## src/rtl/io_btn_debounce.sv

```systemverilog
// Push-button conditioner: 2-flop sync, consecutive-cycle debounce, press pulse.
// Define IO_BTN_REPEAT_EN to re-fire the press pulse while a button is held.
module io_btn_debounce #(
    parameter int NUM_BTN         = 4,
    parameter int DEBOUNCE_CYCLES = 1_000_000,
    parameter int REPEAT_DELAY    = 25_000_000,
    parameter int REPEAT_PERIOD   = 5_000_000
) (
    input  logic               i_clk,
    input  logic               i_rst_n,
    input  logic [NUM_BTN-1:0] i_btn_raw,
    output logic [NUM_BTN-1:0] o_btn,
    output logic [NUM_BTN-1:0] o_btn_press
);

    localparam int              CNT_W   = $clog2(DEBOUNCE_CYCLES + 1);
    localparam logic [CNT_W-1:0] CNT_MAX = CNT_W'(DEBOUNCE_CYCLES - 1);

    logic [NUM_BTN-1:0] s1_q, s2_q;
    logic [NUM_BTN-1:0] st_q, st_d;
    logic [NUM_BTN-1:0] press_q, press_d;
    logic [NUM_BTN-1:0] pressed;
    logic [NUM_BTN-1:0] rise;
    logic [CNT_W-1:0]   cnt_q [NUM_BTN];
    logic [CNT_W-1:0]   cnt_d [NUM_BTN];

    assign pressed = ~s2_q;

    always_comb begin
        st_d = st_q;
        for (int i = 0; i < NUM_BTN; i++) begin
            cnt_d[i] = '0;
            if (pressed[i] != st_q[i]) begin
                if (cnt_q[i] == CNT_MAX) begin
                    st_d[i] = pressed[i];
                end else begin
                    cnt_d[i] = cnt_q[i] + 1'b1;
                end
            end
        end
    end

    assign rise = st_d & ~st_q;

`ifdef IO_BTN_REPEAT_EN
    localparam int RPT_SPAN = (REPEAT_DELAY > REPEAT_PERIOD) ? REPEAT_DELAY : REPEAT_PERIOD;
    localparam int RCNT_W   = $clog2(RPT_SPAN + 1);
    localparam logic [RCNT_W-1:0] DLY_LAST = RCNT_W'(REPEAT_DELAY - 1);
    localparam logic [RCNT_W-1:0] PER_LAST = RCNT_W'(REPEAT_PERIOD - 1);

    logic [RCNT_W-1:0]  rcnt_q [NUM_BTN];
    logic [RCNT_W-1:0]  rcnt_d [NUM_BTN];
    logic [NUM_BTN-1:0] rep_q, rep_d;

    // rep_q marks a channel past its first repeat; it then fires every REPEAT_PERIOD.
    always_comb begin
        press_d = rise;
        rep_d   = rep_q;
        for (int i = 0; i < NUM_BTN; i++) begin
            rcnt_d[i] = '0;
            if (st_q[i] && st_d[i]) begin
                if (rcnt_q[i] == (rep_q[i] ? PER_LAST : DLY_LAST)) begin
                    press_d[i] = 1'b1;
                    rep_d[i]   = 1'b1;
                end else begin
                    rcnt_d[i] = rcnt_q[i] + 1'b1;
                end
            end else begin
                rep_d[i] = 1'b0;
            end
        end
    end

    always_ff @(posedge i_clk) begin
        if (!i_rst_n) begin
            rep_q <= '0;
            for (int i = 0; i < NUM_BTN; i++) begin
                rcnt_q[i] <= '0;
            end
        end else begin
            rep_q <= rep_d;
            for (int i = 0; i < NUM_BTN; i++) begin
                rcnt_q[i] <= rcnt_d[i];
            end
        end
    end
`else
    logic unused_cfg;

    assign press_d    = rise;
    assign unused_cfg = (REPEAT_DELAY > 0) ^ (REPEAT_PERIOD > 0);
`endif

    always_ff @(posedge i_clk) begin
        if (!i_rst_n) begin
            s1_q    <= '1;
            s2_q    <= '1;
            st_q    <= '0;
            press_q <= '0;
            for (int i = 0; i < NUM_BTN; i++) begin
                cnt_q[i] <= '0;
            end
        end else begin
            s1_q    <= i_btn_raw;
            s2_q    <= s1_q;
            st_q    <= st_d;
            press_q <= press_d;
            for (int i = 0; i < NUM_BTN; i++) begin
                cnt_q[i] <= cnt_d[i];
            end
        end
    end

    assign o_btn       = st_q;
    assign o_btn_press = press_q;

endmodule

```

## config.mk

```make
export PLATFORM = asap7
export DESIGN_NAME = io_btn_debounce
export DESIGN_NICKNAME = d
export VERILOG_FILES = /design/src/rtl/io_btn_debounce.sv
export SDC_FILE = /design/constraint.sdc
export NUM_CORES = 1
export LEC_CHECK = 0
export BUFFER_PORTS_ARGS = -buffer_cell BUFx2_ASAP7_75t_R
export CORE_ASPECT_RATIO = 0.9
export CORE_MARGIN = 1.5
export CORE_UTILIZATION = 40
export CORNER = BC
export CTS_BUF_LIST = BUFx4_ASAP7_75t_R BUFx8_ASAP7_75t_R BUFx16f_ASAP7_75t_R
export CTS_CLUSTER_DIAMETER = 25
export DETAILED_ROUTE_END_ITERATION = 10
export GPL_ROUTABILITY_DRIVEN = 0
export GPL_TIMING_DRIVEN = 0
export PLACE_DENSITY_LB_ADDON = 0.08
export SLEW_MARGIN = 25
export SYNTH_ARGS = -nofsm -noshare
export SYNTH_HDL_FRONTEND = slang
export SYNTH_SLANG_ARGS = --single-unit
```

## constraint.sdc

```tcl
# times in ps, capacitances in fF
create_clock -name i_clk -period 280 [get_ports i_clk]
set_input_delay 28 -clock i_clk [delete_from_list [all_inputs] [get_ports i_clk]]
set_output_delay 28 -clock i_clk [all_outputs]
set_load 2 [all_outputs]
```

==> summary.md, run 1 <==
| Metric | Value |
|---|---|
| Final setup violation count | 0 |
| Fin worst setup slack | approximately 69 ps |
| Number of global-route vias before repair | 3900 |
| Netlist cell types | 32 |
| Areal power density over the cells | 11800 mW/mm^2 |
| Max Slew Vio Count | 0 |
| Normalized max-slew margin | between 80% and 90% |
| Upper clock frequency limit | 4730 MHz |
| Number of non-filler instances in the completed layout | slightly below 600 |
| Number of cells traversed by the worst register-to-register path | 5 |
| Post-route fraction of the period consumed by the critical path | between 70 and 80% |
| Worst endpoint data arrival time | around 250 ps |
| Worst hold margin | about 3.6 ps |
| Max-cap violations | 0 |
| Via count | about 4200 |
| Length of the first detailed-routing pass in iterations | 4 |
| Die Outline Area | around 250 um^2 |
| First-pass GRT wire length | between 1500 and 2000 um |
| Overall fraction of global-route tracks in use | around 5.4% |
| Clock slew seen by the registers of the worst setup and hold paths | slightly below 20 ps |
| CTS H-tree lvls | 3 |
| DRC violations left | 0 |
| Worst hold path depth | 3 |
| Buffer levels on the longest clock path | 2 |
| Post-Synthesis Cell Area | ~66 um^2 |
| Remaining number of nets flagged by the antenna check after routing | 0 |
| Number of nets in the synthesized netlist | about 480 |
| Share of the yosys chip area belonging to registers | 42.7% |
| Placed inst area | ~69 um^2 |
| Synthesis-stage register bit count | 96 |
| Setup CP Type | flop to flop |
| Clock root buffer master | BUFx4_ASAP7_75t_R |
| DIE WIDTH | 16.5 um |
| Type of destination of the critical path | flop |
| Wire per inst | ~1.8 um |
| Post-route minimum period | between 200 and 250 ps |
| Layout cell share with drive strength beyond 1 | between 20% and 30% |
| Largest net degree at the start of global routing | 14 |
| Worst skew pair latency | ~50 ps |
| Leading area contributor after synthesis | DFFHQNx1_ASAP7_75t_R |
| Type of origin of the critical path | flop |
| Number of warning messages in the yosys log | 1 |
| Overall overflow remaining after global route | 0 |
| Number of inserted diodes | 0 |
| Worst EP required | about 320 ps |
| Crit path max fanout | 10 |
| Gate count after technology mapping | between 400 and 500 |
| Via count normalized by instance count | between 6 and 7 |
| RSZ-0062 raised after global routing | false |
| DRC marker count from the first detailed-route iteration | 71 |
| Placed Instances | approximately 580 |
| Row cnt | 44 |
| Final hold vios | 0 |
| Worst hold path class | input pin to flop |
| Buffers added on ports | 12 |
| Clock sink total | 96 |
| Detailed-route wire length | ~1100 um |
| Nets@finish | around 510 |
| Floorplan Core Area | 160 um^2 |
| Floorplan die height | roughly 15 um |
| Synth Area per Inst | ~0.14 um^2 |
| Starting Density | 41.1% |
| Worst Setup Slack post-DPL | about 66 ps |
| Setup Skew | ~3.8 ps |
| Run status | finished, final reports clean |
| Share of Yosys cell area claimed by the top area cell type | between 40 and 50% |
| Slew at the pin closest to its max-slew limit | between 50 and 60 ps |
| Leakage power of the design | 42.2 nW |
| Total CTS buffers | 9 |
| IR drop worst, VDD | about 3 mV |
| Post-Route Setup TNS | 0 ps |
| Layout area overhead | 8.25% |
| IO Pins | 14 |
| Detailed-placement wirelength estimate | around 770 um |
| Synth top area cells | DFFHQNx1_ASAP7_75t_R 43%, NAND2x1_ASAP7_75t_R 5.2%, OAI21x1_ASAP7_75t_R 5.2%, AND3x1_ASAP7_75t_R 4.8%, OR3x1_ASAP7_75t_R 4.4% |
| Post-route cell area | between 70 and 80 um^2 |
| CTS tree | built |
-- cells by family (layout without fill, tap and decap cells) --
group	Yosys count	count (layout)	synth area share [%]
compound gates	67	67	13.2
simple gates	240	240	34.9
flops	96	96	42.7
xor+xnor	18	18	4.40
buf+inv	54	85	4.85
-- area by class of cell --
class	count	area, um^2
plain buffers	19	1.65
clock buffers	15	1.68
fillers	834	88.7
inverters	35	1.53
multi-input cells	325	34.4
flip-flops and latches	96	28.0
well taps	88	2.57
repair buffers	16	1.17
-- cells in the final DEF, fill, tap and decap left out, drive strengths merged, types with 4 or more instances in the layout --
cell type / netlist / final
DFFHQN: 96 / 96
BUF: 19 / 50
OA21: 4 / 4
AO31: 4 / 4
OR5: 12 / 12
OR3: 34 / 34
OAI21: 29 / 29
NOR3: 6 / 6
AND5: 8 / 8
XOR2: 7 / 7
AND4: 17 / 17
NAND2: 39 / 39
NOR2: 20 / 20
OA211: 21 / 21
OR4: 28 / 28
XNOR2: 11 / 11
OR2: 22 / 22
AND3: 37 / 37
INV: 35 / 35
AND2: 16 / 16
-- sequential cells by signal (all words and copies together), names as in the netlist --
signal and cells:
s2_q 4, s1_q 4, o_btn 4, cnt_q 80
o_btn_press 4
-- timing repair --
| action | in CTS | in global routing |
|---|---|---|
| setup buffers | 0 | 0 |
| hold buffers | 4 | 0 |
| resized for setup | 0 | 0 |
| hold endpoints to repair | 4 | 0 |
-- routing by layer --
layer,GRT usage [%],vias up,wire (um)
M1,-,1753,-
M2,13.2,2259,500
M3,9.89,123,493
M4,1.86,19,51
M5,1.55,0,22
M6,0,0,0
M7,0,-,0
-- cell usage after synthesis --
| master | count |
|---|---|
| OR5x2_ASAP7_75t_R | 2 |
| BUFx2_ASAP7_75t_R | 13 |
| OR4x2_ASAP7_75t_R | 2 |
| OA211x2_ASAP7_75t_R | 21 |
| OA21x2_ASAP7_75t_R | 4 |
| NAND2x1_ASAP7_75t_R | 39 |
| AND2x2_ASAP7_75t_R | 16 |
| NOR3x1_ASAP7_75t_R | 6 |
| AND5x1_ASAP7_75t_R | 8 |
| NOR2x1_ASAP7_75t_R | 20 |
| XOR2x2_ASAP7_75t_R | 7 |
| OA31x2_ASAP7_75t_R | 3 |
| OR4x1_ASAP7_75t_R | 26 |
| AND3x2_ASAP7_75t_R | 1 |
| INVx1_ASAP7_75t_R | 35 |
| OR2x4_ASAP7_75t_R | 1 |
| OR3x1_ASAP7_75t_R | 33 |
| BUFx6f_ASAP7_75t_R | 3 |
| OAI21x1_ASAP7_75t_R | 29 |
| DFFHQNx1_ASAP7_75t_R | 96 |
| AND4x1_ASAP7_75t_R | 17 |
| NAND3x1_ASAP7_75t_R | 1 |
| AO21x1_ASAP7_75t_R | 2 |
| AND3x1_ASAP7_75t_R | 36 |
| BUFx3_ASAP7_75t_R | 3 |
| AOI21x1_ASAP7_75t_R | 1 |
| AO31x2_ASAP7_75t_R | 4 |
| OR2x2_ASAP7_75t_R | 21 |
| XNOR2x2_ASAP7_75t_R | 11 |
| AOI211x1_ASAP7_75t_R | 3 |
| OR5x1_ASAP7_75t_R | 10 |
| OR3x4_ASAP7_75t_R | 1 |
-- metrics by stage --
stage	power [mW]	utilization, %
finish	0.841	44.5
floorplan	0.551	-
detailed placement	0.555	43.2
global placement	0.554	43.2
global route	0.861	44.5
CTS	0.848	44.5
-- report_power, final --
group / switching [mW] / internal [mW] / total, mW
combinational: 0.00836 / 0.00844 / 0.0168
clock: 0.163 / 0.142 / 0.306
sequential: 0.00258 / 0.515 / 0.518
total: 0.174 / 0.666 / 0.841
-- critical path, cell delays in order, from the launching register on --
cell and delay, ps:
DFFHQNx1_ASAP7_75t_R 50, OR5x2_ASAP7_75t_R 49, OR5x2_ASAP7_75t_R 51, BUFx6f_ASAP7_75t_R 21
OAI21x1_ASAP7_75t_R 10, AND3x2_ASAP7_75t_R 21
-- final timing paths --
path	startpoint	to	slack, ps
setup reg to reg	cnt_q[2][1]	cnt_q[2][19]	69
hold reg to reg	s1_q[0]	s2_q[0]	30
hold / removal	i_btn_raw[1]	s1_q[1]	4
setup / recovery	cnt_q[2][1]	cnt_q[2][19]	69
(Power assumes the default switching activity.)
==> run 2: changes to the inputs <==
==> constraint.sdc (replaced) <==
# times in ps, capacitances in fF
create_clock -name i_clk -period 220 [get_ports i_clk]
set_input_delay 22 -clock i_clk [delete_from_list [all_inputs] [get_ports i_clk]]
set_output_delay 22 -clock i_clk [all_outputs]
set_load 2 [all_outputs]
==> summary.md, run 2 (synthesis results as in run 1) <==
| Metric | Value |
|---|---|
| Routing usage on M2 | 13.1% |
| Largest net degree at the start of global routing | 14 |
| Number of flip-flops in the largest register | 80 |
| Crit path max fanout | 10 |
| Overall fraction of global-route tracks in use | 5.41% |
| Final hold vios | 0 |
| Starting Density | slightly above 40% |
| Type of origin of the critical path | flop |
| Layout cell share with drive strength beyond 1 | a little under 30% |
| M3 layer usage reported by global route | just under 10% |
| Crit path max-delay family | simple AND/OR/NAND/NOR gates |
| Clock root buffer master | BUFx4_ASAP7_75t_R |
| Nets@finish | between 500 and 600 |
| Detailed-placement wirelength estimate | roughly 770 um |
| Number of global-route vias before repair | slightly below 4000 |
| Areal power density over the cells | about 15000 mW/mm^2 |
| Post-route fraction of the period consumed by the critical path | between 90% and 100% |
| Placed inst area | 69.0 um^2 |
| DIE WIDTH | ~16 um |
| Die Outline Area | ~250 um^2 |
| M4 GRT Util | under 10% |
| Setup CP Type | flop to flop |
| Worst EP required | between 200 and 300 ps |
| Post-route cell area | just over 70 um^2 |
| Floorplan die height | approximately 15 um |
| Number of inserted diodes | 0 |
| Slack of the worst reg-to-reg path | roughly 8.8 ps |
| Max-cap violations | 0 |
| Combinational group share of total power | roughly 2.1% |
| Layout area overhead | 8.69% |
| Buffers added on ports | 12 |
| Worst hold path class | input pin to flop |
| Fin util | roughly 45% |
| Register share of total power | slightly above 60% |
| IR drop worst, VDD | 3.90 mV |
| Switching power as a share of total power | around a fifth |
| Worst skew pair latency | between 40 and 50 ps |
| Worst setup path startpoint | cnt_q[2][1] |
| Proportion of power drawn by the clock network | 36.3% |
| Buffer levels on the longest clock path | 2 |
| Switch Pwr | about 0.22 mW |
| Register name with the most flops | cnt_q |
| Leakage power of the design | between 40 and 50 nW |
| Endpoint of the lowest-slack register-to-register path | cnt_q[2][19] |
| Worst endpoint data arrival time | approximately 250 ps |
| Overall overflow remaining after global route | 0 |
| Path length in cells of the critical path | 5 |
| Remaining number of nets flagged by the antenna check after routing | 0 |
| Clock slew seen by the registers of the worst setup and hold paths | between 15 and 20 ps |
| Upper clock frequency limit | roughly 4700 MHz |
| Row cnt | 44 |
| Cell chain of the critical path | OR5x2, OR5x2, BUFx6f, OAI21x1, AND3x2 |
| Floorplan Core Area | around 160 um^2 |
| Slew at the pin closest to its max-slew limit | ~57 ps |
| Type of destination of the critical path | flop |
| DRC violations left | 0 |
| Via count | about 4200 |
| CP most frequent cell | OR5x2_ASAP7_75t_R |
| CTS H-tree lvls | 3 |
| Via count normalized by instance count | about 7.0 |
| Total CTS buffers | 9 |
| Cell-internal power | between 0.8 and 0.9 mW |
| Number of instances resized during post-cts repair | 0 |
| RSZ-0062 raised after global routing | false |
| Final setup violation count | 0 |
| Slowest CP cell | OR5x2_ASAP7_75t_R |
| Wire per inst | around 1.8 um |
| First-pass GRT wire length | 1790 um |
| Run status | finished, final reports clean |
| Detailed-route wire length | around 1100 um |
| Critical Path Sink | cnt_q[2][19] |
| Number of buffers and inverters on the critical path | 1 |
| IO Pins | 14 |
| Most crowded layer after global routing | M2 |
| DRC marker count from the first detailed-route iteration | 86 |
| Post-route minimum period | around 210 ps |
| Post-Route Setup TNS | 0 ps |
| Setup Skew | between 3 and 4 ps |
| Clock sink total | 96 |
| Crit Reg-Reg Startpoint | cnt_q[2][1] |
| Most common cell after layout, fill and taps aside | DFFHQNx1_ASAP7_75t_R |
| CTS tree | built |
| Delay contributed by the slowest stage of the critical path | 51 ps |
| Number of buffers inserted by post-CTS setup repair | 0 |
| Length of the first detailed-routing pass in iterations | 4 |
| Most frequent cells in the layout | 96 x DFFHQNx1_ASAP7_75t_R, 39 x NAND2x1_ASAP7_75t_R, 36 x AND3x1_ASAP7_75t_R |
| Max Slew Vio Count | 0 |
| Normalized max-slew margin | approximately 80% |
| Number of fill cells | about 840 |
| Number of cells traversed by the worst register-to-register path | 5 |
[run 2: how the worst min path moves through the flow]
stage	startpoint	endpoint	slack, ps	depth (start not counted)
after global routing	i_rst_n	cnt_q[0][5]	3	3
final	i_rst_n	cnt_q[0][5]	4	3
after CTS	i_rst_n	cnt_q[0][5]	4	3
after floorplan	i_btn_raw[0]	s1_q[0]	27	1
after global placement	s1_q[0]	s2_q[0]	31	1
after detailed placement	s1_q[0]	s2_q[0]	31	1
[run 2: timing repair]
item	in CTS	in global routing
hold buffers	8	0
hold endpoints to repair	4	0
endpoints found under the setup margin	0	0
[run 2: area by class of cell]
| type | instances | area, um^2 | share of cell area (%) |
|---|---|---|---|
| Timing Repair Buffer | 20 | 1.46 | 2.04 |
| Inverter | 35 | 1.53 | 2.15 |
| Clock buffer | 15 | 1.68 | 2.35 |
| Buffer | 19 | 1.65 | 2.31 |
| Tap cell | 88 | 2.57 | 3.60 |
| Multi-Input combinational cell | 325 | 34.4 | 48.3 |
| Sequential cell | 96 | 28.0 | 39.3 |
[run 2: routing by layer]
metal	up-vias	wire length (um)
M1	1761	-
M2	2303	506
M3	124	493
M4	19	47
M5	0	22
M6	0	0
M7	-	0
[run 2: power groups by stage]
stage          Combinational (mW)  Sequential (mW)  Clock (mW)
4_1_cts                    0.0233            0.659       0.398
5_1_grt                    0.0241            0.659       0.414
3_3_place_gp               0.0200            0.686           0
2_1_floorplan              0.0162            0.685           0
6_report                   0.0229            0.659       0.389
3_5_place_dp               0.0201            0.686           0
[run 2: metrics by stage]
step                cells  power [mW]  setup WS (ps)  hold WS [ps]
finish                598        1.07           8.79          4.39
CTS                   598        1.08           9.39          3.56
global route          598        1.10           3.30          3.34
detailed placement    575       0.706           5.91          30.6
floorplan             475       0.701           15.6          26.6
global placement      575       0.706           5.78          30.6
[run 2: worst register-to-register path, delay by kind of cell (launching register included)]
kind,cells,stage delay (ps)
and+or+nand+nor,3,122
DFF,1,50
buffers and inverters,1,22
AOI/OAI and AO/OA,1,12
==> run 3: changes to the inputs <==
--- a/config.mk
+++ b/config.mk
@@ -6,7 +6,6 @@
 export NUM_CORES = 1
 export LEC_CHECK = 0
 export BUFFER_PORTS_ARGS = -buffer_cell BUFx2_ASAP7_75t_R
-export CORE_ASPECT_RATIO = 0.9
 export CORE_MARGIN = 1.5
 export CORE_UTILIZATION = 40
 export CORNER = BC
==> summary.md, run 3 (synthesis results as in run 1) <==
| Metric | Value |
|---|---|
| Run status | finished, final reports clean |
| Type of destination of the critical path | flop |
| Number of buffers and inverters on the critical path | 1 |
| Detailed-route wire length | 1060 um |
| CP most frequent cell | OR5x2_ASAP7_75t_R |
| Worst hold path class | input pin to flop |
| Largest net degree at the start of global routing | 15 |
| Post-route fraction of the period consumed by the critical path | 96.0% |
| Worst hold path depth | 3 |
| Floorplan die height | 15.8 um |
| DRC violations left | 0 |
| Register name with the most flops | cnt_q |
| Final hold vios | 0 |
| Row cnt | 46 |
| Layout cell share with drive strength beyond 1 | 29.0% |
| Wire per inst | roughly 1.8 um |
| Crit path max fanout | 10 |
| Placed inst area | 69.2 um^2 |
| Final setup violation count | 0 |
| Floorplan Core Area | about 160 um^2 |
| Most crowded layer after global routing | M2 |
| First-pass GRT wire length | around 1800 um |
| Crit path max-delay family | simple AND/OR/NAND/NOR gates |
| Worst skew pair latency | 49 ps |
| Worst EP required | 263 ps |
| Clock root buffer master | BUFx4_ASAP7_75t_R |
| Layout area overhead | 8.51% |
| Number of cells traversed by the worst register-to-register path | 5 |
| Slew at the pin closest to its max-slew limit | between 50 and 60 ps |
| Setup Skew | between 3 and 4 ps |
| DRC marker count from the first detailed-route iteration | 94 |
| Via count | about 4200 |
| Max-cap violations | 0 |
| DIE WIDTH | between 15 and 20 um |
| Post-route cell area | approximately 71 um^2 |
| RSZ-0062 raised after global routing | false |
| Max Slew Vio Count | 0 |
| Buffer levels on the longest clock path | 2 |
| Starting Density | approximately two fifths |
| Number of inserted diodes | 0 |
| Clock slew seen by the registers of the worst setup and hold paths | 20 ps |
| CTS tree | built |
| Clock sink total | 96 |
| Slowest CP cell | DFFHQNx1_ASAP7_75t_R |
| M3 layer usage reported by global route | 10.5% |
| Number of fill cells | just under 800 |
| Routing usage on M2 | 12.8% |
| Die Outline Area | between 200 and 250 um^2 |
| Upper clock frequency limit | approximately 4700 MHz |
| IO Pins | 14 |
| Overall overflow remaining after global route | 0 |
| Number of global-route vias before repair | about 4000 |
| Worst hold margin | between 2 and 3 ps |
| Number of flip-flops in the largest register | 80 |
| Most frequent cells in the layout | 96 x DFFHQNx1_ASAP7_75t_R, 39 x NAND2x1_ASAP7_75t_R, 36 x AND3x1_ASAP7_75t_R |
| Normalized max-slew margin | about 80% |
| Areal power density over the cells | ~15000 mW/mm^2 |
| Path length in cells of the critical path | 5 |
| Post-Route Setup TNS | 0 ps |
| Remaining number of nets flagged by the antenna check after routing | 0 |
| Via count normalized by instance count | between 6 and 7 |
| Nets@finish | 512 |
| IR drop worst, VDD | around 3.3 mV |
| Buffers added on ports | 12 |
| Type of origin of the critical path | flop |
| M4 GRT Util | between 1 and 1.5% |
| Delay contributed by the slowest stage of the critical path | about 53 ps |
| Overall fraction of global-route tracks in use | 5.48% |
| Detailed-placement wirelength estimate | ~770 um |
| Most common cell after layout, fill and taps aside | DFFHQNx1_ASAP7_75t_R |
| Total CTS buffers | 9 |
| Worst endpoint data arrival time | roughly 250 ps |
| CTS H-tree lvls | 3 |
| Cell chain of the critical path | OR5x2, OR5x2, BUFx6f, OAI21x1, AND3x2 |
| Length of the first detailed-routing pass in iterations | 3 |
| Post-route minimum period | around 210 ps |
| Leakage power of the design | 42.1 nW |
| Setup CP Type | flop to flop |
-- run 3: cell count changes in the layout (fill, tap and decap cells not counted) --
cell,delta
BUFx4_ASAP7_75t_R,-3
INVx2_ASAP7_75t_R,+3
BUFx8_ASAP7_75t_R,-1
INVx3_ASAP7_75t_R,+1
-- run 3: power breakdown --
part           switching [mW]  total [mW]  internal (mW)
registers             0.00327       0.659          0.656
logic                  0.0109      0.0229         0.0119
clock network           0.218       0.354          0.136
-- run 3: stage by stage --
stage / setup WS [ps] / instances / total power [mW] / util [%]
after floorplan: 15.6 / 475 / 0.701 / -
after CTS: 9.02 / 602 / 1.05 / 45.0
after detailed placement: 6.24 / 579 / 0.706 / 43.7
after global routing: 3.66 / 602 / 1.06 / 45.0
after global placement: 5.94 / 579 / 0.706 / 43.7
final: 8.90 / 602 / 1.04 / 45.0
-- run 3: metal layers --
layer	routed length, um	part of all wire [%]
M3	508	48
M5	25	2.3
M6	0	0
M4	48	4.5
M2	482	45
M7	0	0
-- run 3: worst reg2reg max path, delay by kind of cell, from the launching register on --
kind | cells | stage delay (ps)
AOI/OAI and AO/OA | 1 | 12
and+or+nand+nor | 3 | 120
DFF | 1 | 53
buffers and inverters | 1 | 22
-- run 3: timing repair --
action,4_1_cts,5_1_grt
gates resized for setup,0,0
setup endpoints to repair,0,0
hold buffers,8,0
hold endpoints to repair,4,0
setup buffers,0,0
-- run 3: area by class of cell --
class	instances	area, um^2	share of cell area [%]
Tap cell	92	2.68	3.77
Buffer	19	1.65	2.31
Clock buffer	11	1.20	1.68
Multi-Input combinational cell	325	34.4	48.4
Timing Repair Buffer	20	1.46	2.05
Inverter	35	1.53	2.15
Clock inverter	4	0.248	0.348
Sequential cell	96	28.0	39.3
-- run 3: final timing paths --
check	endpoint	startpoint	slack [ps]
setup / recovery	cnt_q[2][19]	cnt_q[2][0]	9
hold / removal	cnt_q[0][5]	i_rst_n	3
setup reg to reg	cnt_q[2][19]	cnt_q[2][0]	9
hold reg to reg	s2_q[2]	s1_q[2]	28
